===== src/rtl/fifo_pkg.sv =====
// Shared definitions for the 8-deep FIFO and its read-side burst controller.
package fifo_pkg;

  localparam int FIFO_DEPTH = 8;
  localparam int DATA_W     = 32;

  typedef enum logic [2:0] {
    ST_IDLE  = 3'd0,
    ST_WAIT  = 3'd1,
    ST_ISSUE = 3'd2,
    ST_RESP  = 3'd3,
    ST_HOLD  = 3'd4
  } state_t;

endpackage


===== src/rtl/fifo_burst_reader_timeout_counter.sv =====
// Up-counter of consecutive empty-FIFO cycles; expired marks the cycle whose
// increment would bring the count to TIMEOUT.
module timeout_counter #(
  parameter int TIMEOUT = 15
) (
  input  logic clk,
  input  logic reset_n,
  input  logic clr,
  input  logic en,
  output logic expired
);

  localparam int CW = $clog2(TIMEOUT + 1);
  localparam logic [CW-1:0] LAST = CW'(TIMEOUT - 1);
  localparam logic [CW-1:0] TOP  = CW'(TIMEOUT);

  logic [CW-1:0] count;

  always_ff @(posedge clk) begin
    if (!reset_n || clr) begin
      count <= '0;
    end else if (en && count != TOP) begin
      count <= count + CW'(1);
    end
  end

  assign expired = en && (count == LAST);

endmodule


===== src/rtl/fifo_burst_reader.sv =====
// Drains a burst of words from the FIFO read port, one single-cycle rd_en at a
// time, and hands each word to the consumer over valid/ready.
//
// state | meaning
// IDLE  | waiting for start
// WAIT  | waiting for the FIFO to be non-empty, timeout counter running
// ISSUE | fifo_rd_en high for one cycle
// RESP  | FIFO read data valid, captured into m_data
// HOLD  | m_valid high until the consumer takes the word
module fifo_burst_reader #(
  parameter int DATA_W  = fifo_pkg::DATA_W,
  parameter int LEN_W   = 4,
  parameter int TIMEOUT = 15
) (
  input  logic              clk,
  input  logic              reset_n,
  input  logic              start,
  input  logic [LEN_W-1:0]  burst_len,
  output logic              fifo_rd_en,
  input  logic [DATA_W-1:0] fifo_d_out,
  input  logic              fifo_empty,
  output logic              m_valid,
  input  logic              m_ready,
  output logic [DATA_W-1:0] m_data,
  output logic              busy,
  output logic              done,
  output logic              timeout_err,
  output logic [LEN_W-1:0]  words_left
);

  import fifo_pkg::*;

  localparam logic [LEN_W-1:0] MAX_LEN = LEN_W'(FIFO_DEPTH);

  state_t     state;
  logic       to_en;
  logic       to_clr;
  logic       to_expired;
  logic [LEN_W-1:0] len_sat;

  assign len_sat = (burst_len > MAX_LEN) ? MAX_LEN : burst_len;
  assign to_en   = (state == ST_WAIT) && fifo_empty;
  assign to_clr  = !to_en;

  timeout_counter #(
    .TIMEOUT (TIMEOUT)
  ) u_timeout (
    .clk     (clk),
    .reset_n (reset_n),
    .clr     (to_clr),
    .en      (to_en),
    .expired (to_expired)
  );

  always_ff @(posedge clk) begin
    if (!reset_n) begin
      state       <= ST_IDLE;
      fifo_rd_en  <= 1'b0;
      m_valid     <= 1'b0;
      m_data      <= '0;
      busy        <= 1'b0;
      done        <= 1'b0;
      timeout_err <= 1'b0;
      words_left  <= '0;
    end else begin
      fifo_rd_en <= 1'b0;
      done       <= 1'b0;
      case (state)
        ST_IDLE: begin
          if (start) begin
            timeout_err <= 1'b0;
            if (burst_len != '0) begin
              words_left <= len_sat;
              state      <= ST_WAIT;
              busy       <= 1'b1;
            end else begin
              done <= 1'b1;
            end
          end
        end
        ST_WAIT: begin
          if (!fifo_empty) begin
            fifo_rd_en <= 1'b1;
            state      <= ST_ISSUE;
          end else if (to_expired) begin
            // words_left deliberately keeps the undelivered count
            timeout_err <= 1'b1;
            done        <= 1'b1;
            busy        <= 1'b0;
            state       <= ST_IDLE;
          end
        end
        ST_ISSUE: begin
          state <= ST_RESP;
        end
        ST_RESP: begin
          m_data  <= fifo_d_out;
          m_valid <= 1'b1;
          state   <= ST_HOLD;
        end
        ST_HOLD: begin
          if (m_ready) begin
            m_valid <= 1'b0;
            if (words_left != '0) begin
              words_left <= words_left - LEN_W'(1);
            end
            if (words_left == LEN_W'(1)) begin
              done  <= 1'b1;
              busy  <= 1'b0;
              state <= ST_IDLE;
            end else begin
              state <= ST_WAIT;
            end
          end
        end
        default: begin
          busy  <= 1'b0;
          state <= ST_IDLE;
        end
      endcase
    end
  end

endmodule


===== config.mk =====
export PLATFORM = ihp-sg13g2
export DESIGN_NAME = fifo_burst_reader
export DESIGN_NICKNAME = d
export VERILOG_FILES = /design/src/rtl/fifo_pkg.sv /design/src/rtl/fifo_burst_reader_timeout_counter.sv /design/src/rtl/fifo_burst_reader.sv
export SDC_FILE = /design/constraint.sdc
export NUM_CORES = 1
export LEC_CHECK = 0
export BUFFER_PORTS_ARGS = -buffer_cell sg13g2_buf_2
export CORE_MARGIN = 22
export CORE_UTILIZATION = 52
export CTS_CLUSTER_SIZE = 4
export DETAILED_ROUTE_END_ITERATION = 8
export PLACE_DENSITY = 0.83
export SLEW_MARGIN = 30
export SYNTH_ARGS = -nofsm -noshare
export SYNTH_HDL_FRONTEND = slang
export SYNTH_HIERARCHICAL = 1
export SYNTH_SLANG_ARGS = --single-unit

===== constraint.sdc =====
create_clock -name clk -period 1.6 [get_ports clk]
set_clock_uncertainty 0.05 [all_clocks]
set_input_delay 0.16 -clock clk [delete_from_list [all_inputs] [get_ports clk]]
set_output_delay 0.16 -clock clk [all_outputs]
set_load 0.1 [all_outputs]

==> impl_metrics.json, run 1 <==
{
  "synthTopCellsByCount": "dfrbpq_1, and2_1, mux2_1",
  "cp.depth": 8,
  "drt-vias-per-instance": 5.112,
  "slowest_delay_ps": 220,
  "dr.pass1.iters": 4,
  "p_leak_uw": 0.1972,
  "startpoint_type": "register",
  "die_x_um": 135.6,
  "numClockSinks": 48,
  "clockBufferDepth": 2,
  "ir_drop_mv": 5.964,
  "die_h_um": 135.6,
  "required_ps": 1650,
  "hold_viol": 0,
  "start_util_pct": 52.72,
  "setup_viol": 0,
  "min_path_type": "input pin to register",
  "numPortBuffers": 81,
  "ant_nets": 0,
  "worst_pin_slew_ps": 316.9,
  "holdPathStages": 2,
  "cts_root_buf": "buf_4",
  "synth_most_common_cell": "dfrbpq_1",
  "floorplan.die_area_um2": 18380,
  "synthDistinctLibCells": 32,
  "finalNonFillerCells": 366,
  "htreeDepth": 3,
  "drt_iter0_drc": 95,
  "num_vias": 1871,
  "path_cells": "buf_1 -> nand2b_1 -> nor2_1 -> inv_1 -> nor3_1 -> nand3_1 -> a21o_1 -> a21oi_1",
  "crit_slowest_cell": "dfrbpq_1",
  "cp.arrival_ps": 1400,
  "synth.area.top_cells": "dfrbpq_1, mux2_1, and2_1, a21oi_1, nor2_1",
  "wl_per_cell_um": 23.06,
  "clk_transition_reported_paths_ps": 50,
  "gp_congestion": 0.5207,
  "rsz0062_at_grt": "false",
  "yosysSeqAreaShare_pct": 53.91,
  "rows": 24,
  "grt_pass1_vias": 1993,
  "yosysTopAreaCellShare_pct": 53.91,
  "setup_tns_ps": 0,
  "yosys_most_used_dff": "dfrbpq_1",
  "place_area_um2": 5407,
  "cts_hold_buf": 0,
  "stdcell_area_um2": 5538,
  "cts_setup_buffers": 0,
  "syn_area_um2": 4362,
  "taps": 0,
  "critical_path_class": "register to register",
  "grt_overflow": 0,
  "cts_buffers": 9,
  "worst-path-buf-inv": 2,
  "grt_usage_pct": 6.318,
  "final.min_clock_period_ps": 1342,
  "dpl.cell_count": 357,
  "coreArea_um2": 8274,
  "critPathMaxFanout": 6,
  "slew_headroom_pct": 87.36,
  "antenna_found_initial": 0,
  "drv_slew": 0,
  "total_power_uw": 2461,
  "layout-drive-gt1-share_pct": 27.32,
  "critPathTopFamily": "simple AND/OR/NAND/NOR gates",
  "syn2layout_area_growth_pct": 26.96,
  "drv_cap": 0,
  "wirelength_um": 8439,
  "post-route-period-util_pct": 83.89,
  "clk_latency_ps": 220,
  "grt_start_max_net_pins": 9,
  "yosysTopAreaCell": "dfrbpq_1",
  "drv_fanout": 0,
  "status": "finished clean",
  "synth_seq_cells": 48,
  "dp_hpwl_um": 6952,
  "grt_pass1_wl_um": 12640,
  "yosys_warnings": 4,
  "antenna_cells": 0,
  "powerDensity_nw_per_um2": 444.4,
  "syn_avg_cell_area_um2": 19.56,
  "nFillCells": 434,
  "io_pins": 82,
  "syn_inst": 223,
  "max_freq_mhz": 745.0,
  "fin_nets": 409,
  "cp-end-kind": "register",
  "drc_errors": 0,
  "cts_resized": 0,
  "cts_tree": "built",
  "r2r_cells": 8
}
-- flip-flops by register name, summed over array words and instances (netlist names) --
name             cells
words_left           4
state                3
busy                 1
done                 1
u_timeout/count      4
timeout_err          1
m_valid              1
fifo_rd_en           1
m_data              32
-- metrics by stage --
stage,utilization (%),setup WS (ps),hold slack [ps]
global route,66.93,130.2,31.27
floorplan,-,268.7,168.7
detailed placement,65.35,293.2,255.4
global placement,65.35,387.8,248.6
CTS,66.93,269.6,38.91
finish,66.93,257.7,50.73
-- area by class of cell --
type	count	area, um2	area share [%]
sequential	48	2351	42.46
multi-input combinational	151	1765	31.88
timing repair buffer	101	892.7	16.12
tie	48	348.4	6.291
clock buffer	9	130.6	2.359
inverter	9	48.99	0.8847
-- cell families after synthesis --
kind of cell	synth area share, %
AND/OR/NAND/NOR	20.59
flip-flops	53.91
multiplexers	13.31
AO/OA/AOI/OAI	6.237
buffers and inverters	5.283
other	0.3328
XOR/XNOR	0.3328
-- where the power goes --
part           switching [uW]  internal, uW
registers                18.3          1670
logic                     213           114
clock network             241           207
total                     473          1990
-- layer usage --
metal | global-route usage (%) | routed length (um) | part of all wire, %
Metal2 | 17.17 | 4804 | 57
Metal4 | 0 | 102 | 1.2
Metal5 | 0 | 0 | 0
Metal3 | 9.163 | 3532 | 42
-- path summary, 6_finish.rpt --
kind         startpoint         end  slack (ps)
max            state[1]        done         260
min          fifo_empty  fifo_rd_en          50
max reg2reg    state[1]        done         260
min reg2reg     m_valid     m_valid         270
-- worst reg2reg max path: stages, from the launching register on --
cell and delay (ps):
dfrbpq_1 220, buf_1 120, nand2b_1 120, nor2_1 100
inv_1 50, nor3_1 200, nand3_1 170, a21o_1 140
a21oi_1 60
-- placed cells by master (no fill, tap or decap), drive strengths merged, types with 4 or more instances in the layout --
master,netlist,layout
tiehi,2,48
buf,13,110
dfrbpq,48,48
nand3,7,7
nor2b,6,6
inv,9,9
a21oi,10,10
nand4,5,5
nand3b,4,4
nand2b,5,5
nor3,10,10
a21o,5,5
and2,33,33
nor2,12,12
a221oi,4,4
mux2,32,32
Power figures use the tool's default switching activity.
==> run 2: changes to the inputs <==
==> constraint.sdc (replaced) <==
create_clock -name clk -period 1.4 [get_ports clk]
set_clock_uncertainty 0.05 [all_clocks]
set_input_delay 0.14 -clock clk [delete_from_list [all_inputs] [get_ports clk]]
set_output_delay 0.14 -clock clk [all_outputs]
set_load 0.1 [all_outputs]
==> impl_metrics.json, run 2 (synthesized netlist as in run 1, its figures left out) <==
{
  "status": "finished clean",
  "top_register": "m_data",
  "gp_congestion": 0.5222,
  "antenna_cells": 0,
  "htreeDepth": 3,
  "p_int_uw": 2272,
  "start_util_pct": 52.72,
  "ir_drop_mv": 4.164,
  "final.min_clock_period_ps": 1326,
  "p_seq_share_pct": 68.3,
  "drv_slew": 0,
  "top_layer_used": "Metal5",
  "dp_slack_ps": 131.4,
  "startpoint_type": "register",
  "post-route-util_pct": 67.13,
  "p_leak_uw": 0.1993,
  "ant_nets": 0,
  "dpl.cell_count": 360,
  "pwr-share-comb_pct": 13.5,
  "holdPathStages": 2,
  "wirelength_um": 8954,
  "top_regs": "m_data (32), u_timeout/count (4), words_left (4)",
  "numPortBuffers": 81,
  "metal3_wirelength_um": 3627,
  "drv_cap": 0,
  "syn2layout_area_growth_pct": 27.33,
  "dp_hpwl_um": 7502,
  "route.metal4.wl_um": 161,
  "final_common_cell": "buf_2",
  "cts_setup_buffers": 0,
  "drc_errors": 0,
  "numClockSinks": 48,
  "min_path_type": "input pin to register",
  "layout-drive-gt1-share_pct": 26.29,
  "final_cell_mix": "buf_2, dfrbpq_1, tiehi, and2_1, mux2_1",
  "power_frac_clock_pct": 18.3,
  "num_vias": 1929,
  "drt_iter0_drc": 81,
  "grt_pass1_wl_um": 13470,
  "hold_viol": 0,
  "taps": 0,
  "antenna_found_initial": 0,
  "drv_fanout": 0,
  "slew_headroom_pct": 86.20,
  "cts_tree": "built",
  "dr.pass1.iters": 4,
  "p_sw_uw": 548.7,
  "wl_metal2_um": 5140,
  "switching_share_pct": 19.45,
  "grt_pass1_vias": 2008,
  "post-route-period-util_pct": 94.68,
  "rsz0062_at_grt": "false",
  "total_power_uw": 2821,
  "cts_resized": 0,
  "io_pins": 82,
  "drt-vias-per-instance": 5.228,
  "floorplan.die_area_um2": 18380,
  "finalNonFillerCells": 369,
  "clk_transition_reported_paths_ps": 50,
  "setup_viol": 0,
  "cts_hold_buf": 0,
  "grt_usage_pct": 6.777,
  "critPathMaxFanout": 8,
  "cts_root_buf": "buf_4",
  "required_ps": 1450,
  "die_h_um": 135.6,
  "critical_path_class": "register to register",
  "cp-end-kind": "register",
  "die_x_um": 135.6,
  "coreArea_um2": 8274,
  "cts_buffers": 9,
  "max_freq_mhz": 754.4,
  "clk_latency_ps": 220,
  "wl_per_cell_um": 24.27,
  "grt_start_max_net_pins": 9,
  "fin_ws_ps": 74.48,
  "worst_pin_slew_ps": 346.1,
  "fin_nets": 412,
  "rows": 24,
  "setup_tns_ps": 0,
  "powerDensity_nw_per_um2": 507.8,
  "grt_overflow": 0,
  "cp.arrival_ps": 1380,
  "largest_reg_flops": 32,
  "clockBufferDepth": 2,
  "r2r_cells": 5
}
run 2: cell count changes in the layout (fill, tap and decap cells not counted):
cell and change:
buf_1 +6, buf_2 -3
run 2: cell type report:
cell class / instances / area [um2]
tie cells: 48 / 348.4
inverters: 9 / 48.99
multi-input cells: 151 / 1765
flip-flops and latches: 48 / 2351
fillers: 418 / 2720
repair buffers: 104 / 909.0
clock buffers: 9 / 130.6
run 2: per-stage QoR:
| stage | area, um2 | hold WS, ps |
|---|---|---|
| floorplan | 4696 | 148.7 |
| global placement | 5423 | 248.9 |
| detailed placement | 5423 | 250.4 |
| CTS | 5554 | 10.42 |
| global route | 5554 | 8.255 |
| finish | 5554 | 22.13 |
run 2: worst max-delay path, stage by stage, from the launching register on:
cell and delay [ps]:
dfrbpq_1 210, buf_1 130, nor2_2 130, nand3b_1 330, a221oi_1 250, a21o_1 110
run 2: worst paths after layout:
check | startpoint | to | slack, ps
worst max-delay path | state[1] | words_left[3] | 70
worst max register to register | state[1] | words_left[3] | 70
worst min-delay path | fifo_empty | fifo_rd_en | 20
worst min register to register | timeout_err | timeout_err | 280
run 2: metal layers:
| layer | vias to the layer above | track usage [%] |
|---|---|---|
| Metal1 | 1052 | - |
| Metal2 | 841 | 18.89 |
| Metal3 | 32 | 9.478 |
| Metal4 | 4 | 0 |
| Metal5 | - | 0 |
run 2: power groups by stage:
stage | clock, uW | combinational [uW] | sequential (uW)
floorplan | 0 | 168 | 2060
global route | 577 | 406 | 1930
CTS | 537 | 378 | 1920
detailed placement | 0 | 377 | 1950
global placement | 0 | 369 | 1950
finish | 515 | 380 | 1930
==> run 3: changes to the inputs <==
--- a/config.mk
+++ b/config.mk
@@ -7,10 +7,10 @@
 export LEC_CHECK = 0
 export BUFFER_PORTS_ARGS = -buffer_cell sg13g2_buf_2
 export CORE_MARGIN = 22
-export CORE_UTILIZATION = 52
+export CORE_UTILIZATION = 35
 export CTS_CLUSTER_SIZE = 4
 export DETAILED_ROUTE_END_ITERATION = 8
-export PLACE_DENSITY = 0.83
+export PLACE_DENSITY = 0.59
 export SLEW_MARGIN = 30
 export SYNTH_ARGS = -nofsm -noshare
 export SYNTH_HDL_FRONTEND = slang
==> impl_metrics.json, run 3 (synthesized netlist as in run 1, its figures left out) <==
{
  "crit_slowest_cell": "dfrbpq_1",
  "ir_drop_mv": 3.739,
  "dr.pass1.iters": 4,
  "layout-drive-gt1-share_pct": 27.12,
  "slowest_delay_ps": 240,
  "p_sw_uw": 562.4,
  "slew_headroom_pct": 87.36,
  "clk_latency_ps": 230,
  "gp_congestion": 0.5296,
  "setup_viol": 0,
  "cts_setup_buffers": 0,
  "floorplan.die_area_um2": 24220,
  "hold_viol": 0,
  "worst_pin_slew_ps": 316.9,
  "die_h_um": 155.6,
  "r2r_slack_ps": 110,
  "p_int_uw": 2270,
  "power_frac_clock_pct": 18.9,
  "path_cells": "nand2b_1 -> nor2_1 -> inv_1 -> nor3_1 -> nand3_1 -> a21o_1 -> a21oi_1",
  "powerDensity_nw_per_um2": 512.9,
  "critPathMaxFanout": 6,
  "drt-vias-per-instance": 5.121,
  "required_ps": 1460,
  "taps": 0,
  "clk_transition_reported_paths_ps": 50,
  "cp-end-kind": "register",
  "rsz0062_at_grt": "false",
  "holdPathStages": 2,
  "dp_hpwl_um": 6955,
  "wl_per_cell_um": 24.04,
  "min_path_type": "input pin to register",
  "startpoint_type": "register",
  "largest_reg_flops": 32,
  "final.min_clock_period_ps": 1289,
  "num_vias": 1869,
  "die_x_um": 155.6,
  "cts_hold_buf": 0,
  "drt_iter0_drc": 124,
  "numPortBuffers": 81,
  "grt_usage_pct": 4.994,
  "io_pins": 82,
  "cts_buffers": 9,
  "p_seq_share_pct": 68.0,
  "cts_resized": 0,
  "critPathTopFamily": "simple AND/OR/NAND/NOR gates",
  "top_regs": "m_data (32), u_timeout/count (4), words_left (4)",
  "setup_tns_ps": 0,
  "post-route-period-util_pct": 92.05,
  "final_cell_mix": "buf_2, dfrbpq_1, tiehi, and2_1, mux2_1",
  "numClockSinks": 48,
  "fin_nets": 408,
  "switching_share_pct": 19.86,
  "cts_tree": "built",
  "wl_metal2_um": 4556,
  "htreeDepth": 3,
  "wirelength_um": 8774,
  "place_area_um2": 5392,
  "top_register": "m_data",
  "antenna_found_initial": 0,
  "cp.depth": 7,
  "coreArea_um2": 12210,
  "cts_root_buf": "buf_4",
  "route.metal4.wl_um": 299,
  "grt_pass1_vias": 2016,
  "ant_nets": 0,
  "drc_errors": 0,
  "status": "finished clean",
  "r2r_cells": 7,
  "grt_start_max_net_pins": 9,
  "cp.arrival_ps": 1350,
  "rows": 29,
  "grt_pass1_wl_um": 13330,
  "grt_overflow": 0,
  "drv_fanout": 0,
  "final_common_cell": "buf_2",
  "max_freq_mhz": 776.0,
  "syn2layout_area_growth_pct": 26.62,
  "drv_slew": 0,
  "pwr-share-comb_pct": 13.1,
  "p_leak_uw": 0.4406,
  "antenna_cells": 0,
  "stdcell_area_um2": 5523,
  "start_util_pct": 35.73,
  "metal3_wirelength_um": 3919,
  "worst-path-buf-inv": 1,
  "clockBufferDepth": 2,
  "critical_path_class": "register to register",
  "drv_cap": 0
}
run 3: changes by cell type in the layout (fill, tap and decap cells not counted), sizes merged:
cell and change:
buf -4
run 3: per-stage QoR:
stage | total power (uW) | hold WS, ps | util, % | setup slack, ps | instances
after floorplan | 2232 | 148.7 | - | 68.75 | 269
after global placement | 2321 | 248.0 | 44.17 | 200.5 | 356
after detailed placement | 2323 | 252.3 | 44.17 | 144.4 | 356
after CTS | 2869 | 20.16 | 45.24 | 118.7 | 365
after global routing | 2943 | 12.36 | 45.24 | 41.90 | 365
final | 2833 | 37.29 | 45.24 | 111.3 | 365
run 3: layout make-up:
cell class | count | area (um2)
repair buffers | 100 | 878.2
multi-input cells | 151 | 1765
flip-flops and latches | 48 | 2351
clock buffers | 9 | 130.6
fillers | 756 | 6684
tie cells | 48 | 348.4
inverters | 9 | 48.99
run 3: worst reg2reg max path, stage by stage, from the launching register on:
cell,delay [ps]
dfrbpq_1,240
nand2b_1,130
nor2_1,90
inv_1,40
nor3_1,240
nand3_1,170
a21o_1,140
a21oi_1,60
run 3: per-layer routing:
| metal | track usage (%) | share of wire, % |
|---|---|---|
| Metal2 | 12.56 | 52 |
| Metal4 | 0.07648 | 3.4 |
| Metal3 | 7.904 | 45 |
| Metal5 | 0 | 0 |
run 3: path summary, 6_finish.rpt:
path,startpoint,end
max,state[2],done
min,fifo_empty,fifo_rd_en
max reg2reg,state[2],done
min reg2reg,m_valid,m_valid
run 3: power by group through the flow:
stage	logic [uW]	clock network (uW)	registers [uW]
detailed placement	372	0	1950
global placement	371	0	1950
CTS	374	570	1920
floorplan	168	0	2060
finish	372	534	1930
global route	400	616	1930
